$ cat src/rtl/vedic_mul_seq_ctrl.sv
// Iterative WIDTH x WIDTH unsigned multiplier sharing one vedic 4x4 core.
// Digit pairs are fed one per cycle and shift-accumulated into a 2*WIDTH sum.
module vedic_2x2 (
    input  logic [1:0] a,
    input  logic [1:0] b,
    output logic [3:0] p
);
    logic w_t1, w_t2, w_t3, w_c1;

    assign w_t1 = a[1] & b[0];
    assign w_t2 = a[0] & b[1];
    assign w_t3 = a[1] & b[1];
    assign w_c1 = w_t1 & w_t2;

    assign p[0] = a[0] & b[0];
    assign p[1] = w_t1 ^ w_t2;
    assign p[2] = w_t3 ^ w_c1;
    assign p[3] = w_t3 & w_c1;
endmodule

module vedic_4x4 (
    input  logic [3:0] a,
    input  logic [3:0] b,
    output logic [7:0] p
);
    logic [3:0] w_m0, w_m1, w_m2, w_m3;
    logic [5:0] w_mid;

    vedic_2x2 u_ll (.a(a[1:0]), .b(b[1:0]), .p(w_m0));
    vedic_2x2 u_hl (.a(a[3:2]), .b(b[1:0]), .p(w_m1));
    vedic_2x2 u_lh (.a(a[1:0]), .b(b[3:2]), .p(w_m2));
    vedic_2x2 u_hh (.a(a[3:2]), .b(b[3:2]), .p(w_m3));

    // Cross terms share weight 4, the high term weight 16.
    assign w_mid = {2'b00, w_m1} + {2'b00, w_m2};
    assign p     = {4'b0000, w_m0} + {w_mid, 2'b00} + {w_m3, 4'b0000};
endmodule

module vedic_mul_seq_ctrl #(
    parameter int WIDTH = 16
) (
    input  logic               clk,
    input  logic               rst_n,
    input  logic               in_valid,
    output logic               in_ready,
    input  logic [WIDTH-1:0]   a_in,
    input  logic [WIDTH-1:0]   b_in,
    input  logic               abort,
    output logic               out_valid,
    input  logic               out_ready,
    output logic [2*WIDTH-1:0] product,
    output logic               busy
);
    localparam int NDIG = WIDTH / 4;
    localparam int CW   = (NDIG > 1) ? $clog2(NDIG) : 1;
    localparam int SW   = CW + 3;
    localparam int PW   = 2 * WIDTH;
    localparam logic [CW-1:0] LAST = CW'(NDIG - 1);

    typedef enum logic [1:0] {
        IDLE = 2'd0,
        RUN  = 2'd1,
        DONE = 2'd2
    } state_t;

    state_t           r_state;
    logic [WIDTH-1:0] r_a;
    logic [WIDTH-1:0] r_b;
    logic [PW-1:0]    r_acc;
    logic [CW-1:0]    r_i;
    logic [CW-1:0]    r_j;
    logic             r_out_valid;
    logic             r_busy;

    logic [3:0]       w_a_dig;
    logic [3:0]       w_b_dig;
    logic [7:0]       w_pp;
    logic [SW-1:0]    w_shamt;
    logic [PW-1:0]    w_pp_sh;
    logic             w_accept;
    logic             w_last;

    assign w_a_dig = r_a[4*r_i +: 4];
    assign w_b_dig = r_b[4*r_j +: 4];

    vedic_4x4 u_core (.a(w_a_dig), .b(w_b_dig), .p(w_pp));

    assign w_shamt = (SW'(r_i) + SW'(r_j)) << 2;
    assign w_pp_sh = {{(PW-8){1'b0}}, w_pp} << w_shamt;
    assign w_last  = (r_i == LAST) && (r_j == LAST);

    assign in_ready  = rst_n && (r_state == IDLE);
    assign w_accept  = in_valid && in_ready && !abort;
    assign out_valid = r_out_valid;
    assign busy      = r_busy;
    assign product   = r_out_valid ? r_acc : '0;

    always_ff @(posedge clk) begin
        if (!rst_n) begin
            r_state     <= IDLE;
            r_a         <= '0;
            r_b         <= '0;
            r_acc       <= '0;
            r_i         <= '0;
            r_j         <= '0;
            r_out_valid <= 1'b0;
            r_busy      <= 1'b0;
        end else if (abort && r_state != IDLE) begin
            r_state     <= IDLE;
            r_acc       <= '0;
            r_i         <= '0;
            r_j         <= '0;
            r_out_valid <= 1'b0;
            r_busy      <= 1'b0;
        end else begin
            unique case (r_state)
                IDLE: begin
                    if (w_accept) begin
                        r_a     <= a_in;
                        r_b     <= b_in;
                        r_acc   <= '0;
                        r_i     <= '0;
                        r_j     <= '0;
                        r_busy  <= 1'b1;
                        r_state <= RUN;
                    end
                end
                RUN: begin
                    r_acc <= r_acc + w_pp_sh;
                    if (r_j == LAST) begin
                        r_j <= '0;
                        r_i <= r_i + 1'b1;
                    end else begin
                        r_j <= r_j + 1'b1;
                    end
                    if (w_last) begin
                        r_i         <= '0;
                        r_busy      <= 1'b0;
                        r_out_valid <= 1'b1;
                        r_state     <= DONE;
                    end
                end
                DONE: begin
                    if (out_ready) begin
                        r_out_valid <= 1'b0;
                        r_state     <= IDLE;
                    end
                end
                default: begin
                    r_state <= IDLE;
                end
            endcase
        end
    end
endmodule
$ cat config.mk
export PLATFORM = ihp-sg13g2
export DESIGN_NAME = vedic_mul_seq_ctrl
export DESIGN_NICKNAME = d
export VERILOG_FILES = /design/src/rtl/vedic_mul_seq_ctrl.sv
export SDC_FILE = /design/constraint.sdc
export NUM_CORES = 1
export LEC_CHECK = 0
export BUFFER_PORTS_ARGS = -buffer_cell sg13g2_buf_2
export CORE_MARGIN = 20
export CORE_UTILIZATION = 54
export DETAILED_ROUTE_END_ITERATION = 10
export PLACE_DENSITY_LB_ADDON = 0.3
export SYNTH_ARGS = -nofsm -noshare
export SYNTH_HDL_FRONTEND = slang
export SYNTH_SLANG_ARGS = --single-unit
$ cat constraint.sdc
create_clock -name clk -period 8.01 [get_ports clk]
set_input_delay 0.801 -clock clk [delete_from_list [all_inputs] [get_ports clk]]
set_output_delay 0.801 -clock clk [all_outputs]
set_load 0.02 [all_outputs]
==> impl_results.md, run 1 <==
- Final weighted congestion of routability-driven global placement: 0.526
- Die ar.: 36800 sq um
- Worst stage delay on the critical path: 420 ps
- Iteration-0 DRC Markers: 460
- Minimum period implied by the final worst setup slack: 4850 ps
- Kind of cell adding the most delay to the critical path: compound AO/OA/AOI/OAI gates
- Post-route ant nets: 0
- Maximum root-to-sink buffer count: 2
- Final period util: 0.606
- Syn Std Cell Area: 12400 sq um
- Core area: 22300 sq um
- Detail Placement HPWL: 21400 um
- Leakage power: 575 nW
- Synth cell count leaders: sg13g2_nand2_1, sg13g2_nor2_1, sg13g2_a21oi_1
- Global router's overall resource usage: 0.0984
- Number of buffers inserted during clock tree synthesis: 17
- Aggregate routed wire length: 26700 um
- Number of max-fanout violations in the final report: 1
- Maximum fanout along the worst path: 8
- Fraction of layout cells with a size suffix above 1: 0.0833
- Worst Path Required: 8180 ps
- Yosys warning count: 1
- Width of the die: 192 um
- Setup Fix Bufs, Post-CTS: 0
- Result of the run: finished with violations
- Final total negative setup slack: 0 ps
- Std-Cell Rows: 39
- Portion of the post-synthesis area used by sequential elements: 0.284
- Worst reg-to-reg setup slack: 3160 ps
- Final cell count without fillers: 1140
- Max-Cap Viols: 0
- Hold buffer count at cts: 0
- CTS root buf: sg13g2_buf_8
- TAP cells: 0
- Hold_ws: 301 ps
- Basic-gate share of the synthesized area counting and, or, nand and nor cells: 0.325
- Cell with the most instances after synthesis: sg13g2_nand2_1
- Most frequently used flop master after synthesis: sg13g2_dfrbpq_1
- Area growth from synthesis to layout: 12.4%
- Total number of H-tree levels: 4
- Final routed DRC violation total: 0
- Hold Crit Endpoint: r_b[7]
- Total count of hold-check failures in the final report: 0
- Post-synthesis share of cell area spent on xor and xnor gates: 0.0490
- Initial standard-cell utilization of the core: 0.558
- Wire length of the first global-routing pass: 42900 um
- PnR Total Power: 0.986 mW
- Count of pins over their slew limit: 0
- Antenna cell count: 0
- Post-synthesis area per instance: 12.3 sq um
- Worst flop-to-flop path endpoint: r_acc[30]
- Detailed-route via count: 7189
- Unrepaired setup endpoints after global routing: false
- Clock-pin slew reported for the worst setup and hold paths after clock tree synthesis: 30 ps
- Vias per std cell: 6.31
- Type of element capturing the critical path: flip-flop
- Area of all placed cells without fillers: 14000 sq um
- Max-slew headroom: 0.819
- Later-pin clock latency in the skew report: 300 ps
- Arrival time at the worst endpoint: 5020 ps
- Cell Count Post-Placement: 1115
- Actual transition at the worst max-transition pin: 455 ps
- Placed standard-cell area: 13200 sq um
- Buffers and inverters on the worst path: 2
- R2R depth: 23
- Height of the chip: 192 um
- Fmax: 206 MHz
- Class of the most critical setup path: flip-flop to flip-flop
- Synthesized instance count: 1009
- Power Density: 70.5 nW/um^2
- List of cells traversed by the critical path: mux4_1, buf_1, buf_1, nand2_1, a221oi_1, or2_1, a221oi_1, nand2_1, and2_1, o21ai_1, a21oi_1, nor4_1, nand4_1, a22oi_1, a21o_1, nand4_1, nand4_1, o21ai_1, a221oi_1, a21o_1, a221oi_1, mux2_1, nand4_1
- Final worst clock skew: 8.29 ps
- Antenna violations before repair: 0
- Proportion of synthesized area in mux cells: 0.0334
- Nature of the critical path startpoint: flip-flop
- Synth cell types: 37
- Final number of setup-violating endpoints: 0
- Hold Crit Class: flip-flop to flip-flop
- Post-synthesis register bit count: 72
- Pre-antenna DRT Iters: 5
- Worst hold stages: 2
- Synth top area share: 0.284
- Avg WL per Cell: 23.5 um
- Cell type with the largest total area after synthesis: sg13g2_dfrbpq_1
- Residual overflow from global routing: 0
- Violations in the final reports: fanout limit
- Number of top-level design ports: 72
- Number of resized instances in the post-cts repair step: 0
- Launch point of the worst reg-to-reg path: r_j[0]
- Area fraction in compound gates after synthesis: 0.225
- Number of I/O port buffers: 71
- Largest net degree at the start of global routing: 17
- Number of global-route vias before repair: 6917
- Worst VDD drop: 3.23 mV
- CTS tree: built
- Biggest area contributors in the synthesized netlist: sg13g2_dfrbpq_1, sg13g2_nand2_1, sg13g2_a21oi_1, sg13g2_nor2_1, sg13g2_o21ai_1
- Standard cell with the maximum stage delay on the critical path: sg13g2_a221oi_1
- Hold Crit Start: r_b[7]
- Final-stage net count: 1171
- Largest family of logic cells by synthesized area: simple AND/OR/NAND/NOR gates
- Clock sinks: 72
## routing by layer
metal / up-vias / wire (um) / GRT usage
Metal1: 3708 / - / -
Metal2: 3237 / 13500 / 0.242
Metal3: 240 / 12000 / 0.161
Metal4: 4 / 1200 / 0
Metal5: - / 6 / 0
## registers in the layout (all words and copies together) (netlist names)
name and count:
r_b 16, r_i 2, r_state 2, out_valid 1, busy 1, r_acc 32, r_a 16, r_j 2
## tightest hold or removal path: stages (launching register included)
cell and delay [ps]:
sg13g2_dfrbpq_1 180, sg13g2_nand2_1 40, sg13g2_a21oi_1 50
## how the worst max path moves through the flow
stage | startpoint | end | cells after the start
6_report | r_j[0] | r_acc[30] | 23
5_1_grt | r_j[0] | r_acc[30] | 24
4_1_cts | r_i[0] | r_acc[30] | 22
3_5_place_dp | r_i[0] | r_acc[30] | 22
3_3_place_gp | r_j[0] | r_acc[30] | 24
2_1_floorplan | r_i[0] | r_acc[30] | 28
## area by class of cell
class                      instances  area [sq um]
clock inverter                     8          43.5
clock buffer                      17           749
inverter                          30           163
sequential                        72          3530
timing repair buffer             135          1110
multi-input combinational        806          7860
fill                            1258          8310
tie                               72           523
## placed cells by master, fill, tap and decap left out, drive strengths merged
cell / Yosys / final
nor3: 30 / 30
xnor2: 26 / 26
nand2b: 14 / 14
a21oi: 103 / 103
and4: 6 / 6
buf: 100 / 152
nor4: 10 / 10
mux4: 8 / 8
xor2: 16 / 16
or4: 3 / 3
inv: 30 / 38
and3: 5 / 5
nand2: 151 / 151
a21o: 39 / 39
o21ai: 79 / 79
nor2b: 12 / 12
mux2: 6 / 6
nand3b: 6 / 6
nor2: 103 / 103
a221oi: 21 / 21
or3: 2 / 2
nand3: 36 / 36
tiehi: 1 / 72
dfrbpq: 72 / 72
nand4: 20 / 20
or2: 19 / 19
a22oi: 31 / 31
and2: 60 / 60
## kinds of logic (layout without fill, tap and decap cells)
family          after synthesis  after routing
compound gates              273            273
xor+xnor                     42             42
mux                          14             14
buf+inv                     130            190
other cells                   1             72
simple gates                477            477
flops                        72             72
## power by group
part | switching (mW) | internal [mW] | total, mW
logic | 0.0375 | 0.0202 | 0.0578
clock network | 0.128 | 0.301 | 0.430
registers | 0.00338 | 0.495 | 0.498
## through the flow
step | utilization | setup slack [ps]
3_5_place_dp | 0.592 | 3230
4_1_cts | 0.627 | 3200
6_report | 0.627 | 3160
3_3_place_gp | 0.592 | 3380
2_1_floorplan | - | 4190
5_1_grt | 0.627 | 2730
Note: power is estimated with default switching activity, not from simulation.
==> run 2: changes to the inputs <==
Settings changed: ABC_AREA set to 1.
Clock period 8.01 ns to 4.5 ns, I/O delays scaled along.
==> run 2 against run 1 <==
  * The run still ends with fanout limit unresolved
  * Power grew 130%
  * Critical path depth increased by 25
  * Setup slack worse by 2800 ps
  * Clock skew down 2.1 ps
  * Area after synthesis shrank 12%
  * Cell area decreased by 7.8%
  * Clock power rose by 80%
  * Non-clock buffer count shrank 10
  * Critical path type unchanged
  * Largest power group unchanged
  * Highest routed layer unchanged
==> impl_results.md, run 2 <==
- Maximum fanout along the worst path: 8 (unchanged)
- Later-pin clock latency in the skew report: 290 ps (was 300 ps)
- Nature of the critical path startpoint: flip-flop (unchanged)
- Final-stage net count: 1170 (was 1171)
- Count of pins over their slew limit: 0 (unchanged)
- Global router's overall resource usage: 0.0879 (was 0.0984)
- Sequential Power Share: 0.453 (was 0.505)
- Maximum root-to-sink buffer count: 2 (unchanged)
- Hold buffer count at cts: 0 (unchanged)
- Largest registers: r_acc: 32 flops, r_a: 16 flops, r_b: 16 flops (unchanged)
- Pre-antenna DRT Iters: 5 (unchanged)
- Max-Cap Viols: 0 (unchanged)
- Sw frac: 0.258 (was 0.171)
- Number of max-fanout violations in the final report: 1 (unchanged)
- Yosys warning count: 1 (unchanged)
- Final weighted congestion of routability-driven global placement: 0.507 (was 0.526)
- Unrepaired setup endpoints after global routing: false (unchanged)
- Syn Std Cell Area: 11000 sq um (was 12400 sq um)
- Highest-count cells in the layout ignoring fill and taps: sg13g2_nand2_1, sg13g2_inv_1, sg13g2_a21oi_1 (was sg13g2_nand2_1, sg13g2_nor2_1, sg13g2_a21oi_1)
- CP startpoint: r_j[1] (was r_j[0])
- Total number of H-tree levels: 4 (unchanged)
- Final period util: 0.923 (was 0.606)
- Std-Cell Rows: 36 (was 39)
- Synth top area share: 0.322 (was 0.284)
- Portion of the post-synthesis area used by sequential elements: 0.322 (was 0.284)
- Post-synthesis register bit count: 72 (unchanged)
- Post-layout utilization of the core: 0.666 (was 0.627)
- Clock-pin slew reported for the worst setup and hold paths after clock tree synthesis: 30 ps (about the same)
- Worst stage delay on the critical path: 240 ps (was 420 ps)
- CTS root buf: sg13g2_buf_8 (unchanged)
- Height of the chip: 182 um (was 192 um)
- Area used by sequential logic in the layout: 3530 sq um (about the same)
- Area growth from synthesis to layout: 17.6% (was 12.4%)
- Aggregate routed wire length: 21500 um (was 26700 um)
- Number of buffers inserted during clock tree synthesis: 17 (unchanged)
- Detail Placement HPWL: 17200 um (was 21400 um)
- Final worst clock skew: 6.20 ps (was 8.29 ps)
- Class of the most critical setup path: flip-flop to flip-flop (unchanged)
- Standard cell with the maximum stage delay on the critical path: sg13g2_dfrbpq_1 (was sg13g2_a221oi_1)
- Power Density: 175 nW/um^2 (was 70.5 nW/um^2)
- Cell with the most instances after synthesis: sg13g2_nand2_1 (unchanged)
- Actual transition at the worst max-transition pin: 430 ps (was 455 ps)
- Net Switching: 0.583 mW (was 0.169 mW)
- Wire length on Metal3: 9710 um (was 12000 um)
- Vias per std cell: 5.41 (was 6.31)
- Clock sinks: 72 (unchanged)
- Width of the die: 182 um (was 192 um)
- Leakage power: 455 nW (was 575 nW)
- Total count of hold-check failures in the final report: 0 (unchanged)
- Placed standard-cell area: 12000 sq um (was 13200 sq um)
- Biggest area contributors in the synthesized netlist: sg13g2_dfrbpq_1, sg13g2_nand2_1, sg13g2_a21oi_1, sg13g2_inv_1, sg13g2_nor2_1 (was sg13g2_dfrbpq_1, sg13g2_nand2_1, sg13g2_a21oi_1, sg13g2_nor2_1, sg13g2_o21ai_1)
- Max reg flops: 32 (unchanged)
- Cell occurring most often along the worst timing path: sg13g2_nand2_2
- TAP cells: 0 (unchanged)
- Fraction of power consumed by the clock network: 0.343 (was 0.436)
- Most common library cell in the layout ignoring fill and taps: sg13g2_nand2_1 (unchanged)
- Largest net degree at the start of global routing: 17 (unchanged)
- Synth cell count leaders: sg13g2_nand2_1, sg13g2_inv_1, sg13g2_a21oi_1 (was sg13g2_nand2_1, sg13g2_nor2_1, sg13g2_a21oi_1)
- Worst VDD drop: 4.21 mV (was 3.23 mV)
- Launch point of the worst reg-to-reg path: r_j[1] (was r_j[0])
- Number of I/O port buffers: 71 (unchanged)
- Synthesized instance count: 959 (was 1009)
- Detailed-route via count: 6166 (was 7189)
- Number of top-level design ports: 72 (unchanged)
- Antenna cell count: 0 (unchanged)
- Area of all placed cells without fillers: 12900 sq um (was 14000 sq um)
- Avg WL per Cell: 18.9 um (was 23.5 um)
- Total routed wire length on the Metal2 layer: 11100 um (was 13500 um)
- Number of global-route vias before repair: 5954 (was 6917)
- Hold Crit Class: flip-flop to flip-flop (unchanged)
- Final number of setup-violating endpoints: 0 (unchanged)
- Minimum period implied by the final worst setup slack: 4150 ps (was 4850 ps)
- Die ar.: 33300 sq um (was 36800 sq um)
- Max-slew headroom: 0.829 (was 0.819)
- Result of the run: finished with violations (unchanged)
- Hold Crit Start: r_a[14] (was r_b[7])
- Reg with most FFs: r_acc (unchanged)
- Final routed DRC violation total: 0 (unchanged)
- Arrival time at the worst endpoint: 4320 ps (was 5020 ps)
- Type of element capturing the critical path: flip-flop (unchanged)
- Most frequently used flop master after synthesis: sg13g2_dfrbpq_1 (unchanged)
- Multi-input logic area: 6130 sq um (was 7860 sq um)
- Final total negative setup slack: 0 ps (unchanged)
- Residual overflow from global routing: 0 (unchanged)
- Post-synthesis area per instance: 11.4 sq um (was 12.3 sq um)
- Fmax: 241 MHz (was 206 MHz)
- Internal power component: 1.67 mW (was 0.816 mW)
- Fill cell instance count of the final layout: 1092 (was 1258)
- Wire length of the first global-routing pass: 35100 um (was 42900 um)
- Comb pwr share: 0.204 (was 0.059)
- Core area: 19300 sq um (was 22300 sq um)
- Violations in the final reports: fanout limit (unchanged)
- Initial standard-cell utilization of the core: 0.567 (was 0.558)
- Fraction of layout cells with a size suffix above 1: 0.159 (was 0.0833)
- Iteration-0 DRC Markers: 322 (was 460)
- Cell type with the largest total area after synthesis: sg13g2_dfrbpq_1 (unchanged)
- Hold_ws: 288 ps (was 301 ps)
- Synth cell types: 34 (was 37)
- Antenna violations before repair: 0 (unchanged)
- CTS tree: built (unchanged)
- PnR Total Power: 2.26 mW (was 0.986 mW)
- Post-route ant nets: 0 (unchanged)
- Routed wl Metal4: 689 um (was 1200 um)
- Worst Path Required: 4670 ps (was 8180 ps)
## run 2: what timing repair did
| action | in CTS | in global routing |
|---|---|---|
| resized for setup | 0 | 9 |
| hold endpoints to repair | 0 | 0 |
| endpoints found under the setup margin | 0 | 5 |
| setup buffers | 0 | 4 |
## run 2: area by class of cell
class,instances,area share
Clock buffer,17,0.0582
Clock inverter,8,0.00338
Inverter,150,0.0653
Multi-Input combinational cell,695,0.476
Sequential cell,72,0.274
Tie cell,72,0.0406
Timing Repair Buffer,125,0.0827
## run 2: critical path, delay by kind of cell, from the launching register on
kind	cells	cell delay (ps)
compound gates	2	200
xor+xnor	2	270
buf+inv	4	440
simple gates	40	2910
flops	1	240
## run 2: final timing paths
kind	to	slack (ps)	cells past startpoint
hold reg to reg	r_a[14]	290	2
setup / recovery	r_acc[30]	350	48
setup reg to reg	r_acc[30]	350	48
hold / removal	r_a[14]	290	2
## run 2: power by group through the flow
stage | Clock (mW) | Combinational [mW] | Sequential (mW)
after floorplan | 0 | 0.345 | 1.02
after global routing | 0.807 | 0.520 | 1.03
after global placement | 0 | 0.440 | 1.03
final | 0.774 | 0.461 | 1.02
after CTS | 0.781 | 0.452 | 1.02
after detailed placement | 0 | 0.446 | 1.03
## run 2: stage by stage
stage / worst slack (ps) / instances
global route: 10.6 / 1139
global placement: 344 / 1110
floorplan: 1160 / 1030
finish: 346 / 1139
CTS: 284 / 1135
detailed placement: 329 / 1110
## run 2: kinds of logic (layout without fill, tap and decap cells)
kind of cell           after synthesis  in the layout  share of synthesized area
AO/OA/AOI/OAI                      176            176                      0.149
XOR/XNOR                            18             18                     0.0238
buffers and inverters              191            300                      0.118
flip-flops                          72             72                      0.322
multiplexers                         1              1                    0.00166
other                                1             72                   0.000662
AND/OR/NAND/NOR                    500            500                      0.385
## run 2: routing by layer
| layer | share of wire | up-vias | global-route usage |
|---|---|---|---|
| Metal1 | - | 3349 | - |
| Metal2 | 0.52 | 2651 | 0.216 |
| Metal3 | 0.45 | 161 | 0.144 |
| Metal4 | 0.032 | 5 | 0 |
| Metal5 | 0.00070 | - | 0 |
==> run 3: changes to the inputs <==
Settings changed: CORE_ASPECT_RATIO set to 0.8, CORE_MARGIN 20 to 22.
==> run 3 against run 2 <==
  * Largest power group unchanged
  * Final cell count increased by 3.2%
  * Cell area rose by 2.0%
  * The flow still finishes with violations (fanout limit)
  * Setup slack worse by 77 ps
  * Critical path depth down 1
  * Highest routed layer is now Metal4
  * Die area rose by 4.7%
  * Sequential power about the same
==> impl_results.md, run 3 (synthesized netlist as in run 2, its figures left out) <==
- Result of the run: finished with violations (unchanged)
- Violations in the final reports: fanout limit (unchanged)
- Max-Cap Viols: 0 (unchanged)
- Vias per std cell: 5.38 (was 5.41)
- Number of buffers inserted during clock tree synthesis: 17 (unchanged)
- Maximum root-to-sink buffer count: 2 (unchanged)
- Clock-pin slew reported for the worst setup and hold paths after clock tree synthesis: 30 ps (about the same)
- Hold buffer count at cts: 0 (unchanged)
- Total number of H-tree levels: 4 (unchanged)
- Core area: 19800 sq um (was 19300 sq um)
- Cell occurring most often along the worst timing path: sg13g2_buf_1 (was sg13g2_nand2_2)
- Post-route ant nets: 0 (unchanged)
- Final cell count without fillers: 1175 (was 1139)
- Worst stage delay on the critical path: 220 ps (was 240 ps)
- Most common library cell in the layout ignoring fill and taps: sg13g2_nand2_1 (unchanged)
- Final weighted congestion of routability-driven global placement: 0.511 (was 0.507)
- Clock sinks: 72 (unchanged)
- Detail Placement HPWL: 17600 um (was 17200 um)
- Type of element capturing the critical path: flip-flop (unchanged)
- Class of the most critical setup path: flip-flop to flip-flop (unchanged)
- Highest-count cells in the layout ignoring fill and taps: sg13g2_nand2_1, sg13g2_inv_1, sg13g2_a21oi_1 (unchanged)
- Largest registers: r_acc: 32 flops, r_a: 16 flops, r_b: 16 flops (unchanged)
- Number of I/O port buffers: 71 (unchanged)
- Antenna cell count: 0 (unchanged)
- Initial standard-cell utilization of the core: 0.553 (was 0.567)
- PnR Total Power: 2.26 mW (about the same)
- Minimum period implied by the final worst setup slack: 4230 ps (was 4150 ps)
- Iteration-0 DRC Markers: 290 (was 322)
- Area used by sequential logic in the layout: 3530 sq um (about the same)
- Number of top-level design ports: 72 (unchanged)
- Multi-input logic area: 6130 sq um (about the same)
- CTS root buf: sg13g2_buf_8 (unchanged)
- Hold Crit Class: flip-flop to flip-flop (unchanged)
- Area of all placed cells without fillers: 13100 sq um (was 12900 sq um)
- Aggregate routed wire length: 22500 um (was 21500 um)
- Actual transition at the worst max-transition pin: 392 ps (was 430 ps)
- Power Density: 172 nW/um^2 (was 175 nW/um^2)
- Leakage power: 475 nW (was 455 nW)
- Maximum fanout along the worst path: 8 (unchanged)
- Final period util: 0.940 (was 0.923)
- Launch point of the worst reg-to-reg path: r_i[1] (was r_j[1])
- Worst VDD drop: 4.28 mV (was 4.21 mV)
- Total count of hold-check failures in the final report: 0 (unchanged)
- Count of pins over their slew limit: 0 (unchanged)
- Width of the die: 203 um (was 182 um)
- Fill cell instance count of the final layout: 1106 (was 1092)
- Die ar.: 34800 sq um (was 33300 sq um)
- CTS tree: built (unchanged)
- Final worst clock skew: 21.4 ps (was 6.20 ps)
- Hold Crit Start: r_b[14] (was r_a[14])
- Worst Path Required: 4670 ps (about the same)
- Pre-antenna DRT Iters: 5 (unchanged)
- Nature of the critical path startpoint: flip-flop (unchanged)
- Cell Count Post-Placement: 1109 (was 1110)
- Number of max-fanout violations in the final report: 1 (unchanged)
- Final-stage net count: 1206 (was 1170)
- Fraction of layout cells with a size suffix above 1: 0.156 (was 0.159)
- Arrival time at the worst endpoint: 4400 ps (was 4320 ps)
- Placed standard-cell area: 12000 sq um (about the same)
- Max reg flops: 32 (unchanged)
- Largest net degree at the start of global routing: 17 (unchanged)
- Global router's overall resource usage: 0.0862 (was 0.0879)
- Antenna violations before repair: 0 (unchanged)
- Wire length of the first global-routing pass: 35700 um (was 35100 um)
- TAP cells: 0 (unchanged)
- Reg with most FFs: r_acc (unchanged)
- Std-Cell Rows: 33 (was 36)
- Area growth from synthesis to layout: 19.9% (was 17.6%)
- Final number of setup-violating endpoints: 0 (unchanged)
- CP startpoint: r_i[1] (was r_j[1])
- Later-pin clock latency in the skew report: 310 ps (was 290 ps)
- Final routed DRC violation total: 0 (unchanged)
- Height of the chip: 171 um (was 182 um)
- Residual overflow from global routing: 0 (unchanged)
- Avg WL per Cell: 19.1 um (was 18.9 um)
- Detailed-route via count: 6321 (was 6166)
- Number of global-route vias before repair: 6207 (was 5954)
- Standard cell with the maximum stage delay on the critical path: sg13g2_dfrbpq_1 (unchanged)
- Fmax: 236 MHz (was 241 MHz)
- Max-slew headroom: 0.844 (was 0.829)
[run 3: changes by cell type in the layout (fill, tap and decap cells not counted)]
cell / before / now
sg13g2_buf_1: 47 / 83
sg13g2_buf_2: 75 / 77
sg13g2_buf_4: 3 / 1
sg13g2_dfrbpq_1: 70 / 69
sg13g2_dfrbpq_2: 2 / 3
sg13g2_nand2_1: 180 / 179
sg13g2_nand2_2: 59 / 60
[run 3: through the flow]
stage	util	worst slack [ps]	hold WS [ps]	setup TNS [ps]
global route	0.663	-152	289	-459
CTS	0.647	309	293	0
finish	0.663	269	292	0
global placement	0.607	436	281	0
floorplan	-	1160	266	0
detailed placement	0.607	394	283	0
[run 3: worst max-delay path, delay by kind of cell, from the launching register on]
family	cells	cell delay, ps
and+or+nand+nor	23	1980
AOI/OAI and AO/OA	2	100
DFF	1	220
xor gates and xnor gates	2	330
buffers and inverters	20	1410
[run 3: cell type report]
class,count,area share
Tie cell,72,0.0398
Inverter,150,0.0641
Multi-Input combinational cell,695,0.467
Timing Repair Buffer,161,0.100
Sequential cell,72,0.269
Clock inverter,8,0.00331
Clock buffer,17,0.0570
[run 3: layer usage]
layer | wire length, um | vias to the layer above | part of all wire | global-route usage
Metal1 | - | 3408 | - | -
Metal2 | 10900 | 2752 | 0.49 | 0.191
Metal3 | 10800 | 161 | 0.48 | 0.156
Metal4 | 745 | 0 | 0.033 | 0.00196
Metal5 | 0 | - | 0 | 0
[run 3: timing repair]
action / 4_1_cts / 5_1_grt
resized for setup: 0 / 11
endpoints found under the setup margin: 0 / 6
setup buffers: 0 / 41
[run 3: final timing paths]
path,endpoint,slack [ps],cells after the start
worst max register to register,r_acc[12],270,47
worst min register to register,r_b[14],290,2
worst min-delay path,r_b[14],290,2
worst max-delay path,r_acc[12],270,47
[run 3: power by group]
group          switching, mW  internal [mW]
Sequential            0.0366          0.987
Clock                  0.228          0.537
Combinational          0.316          0.154
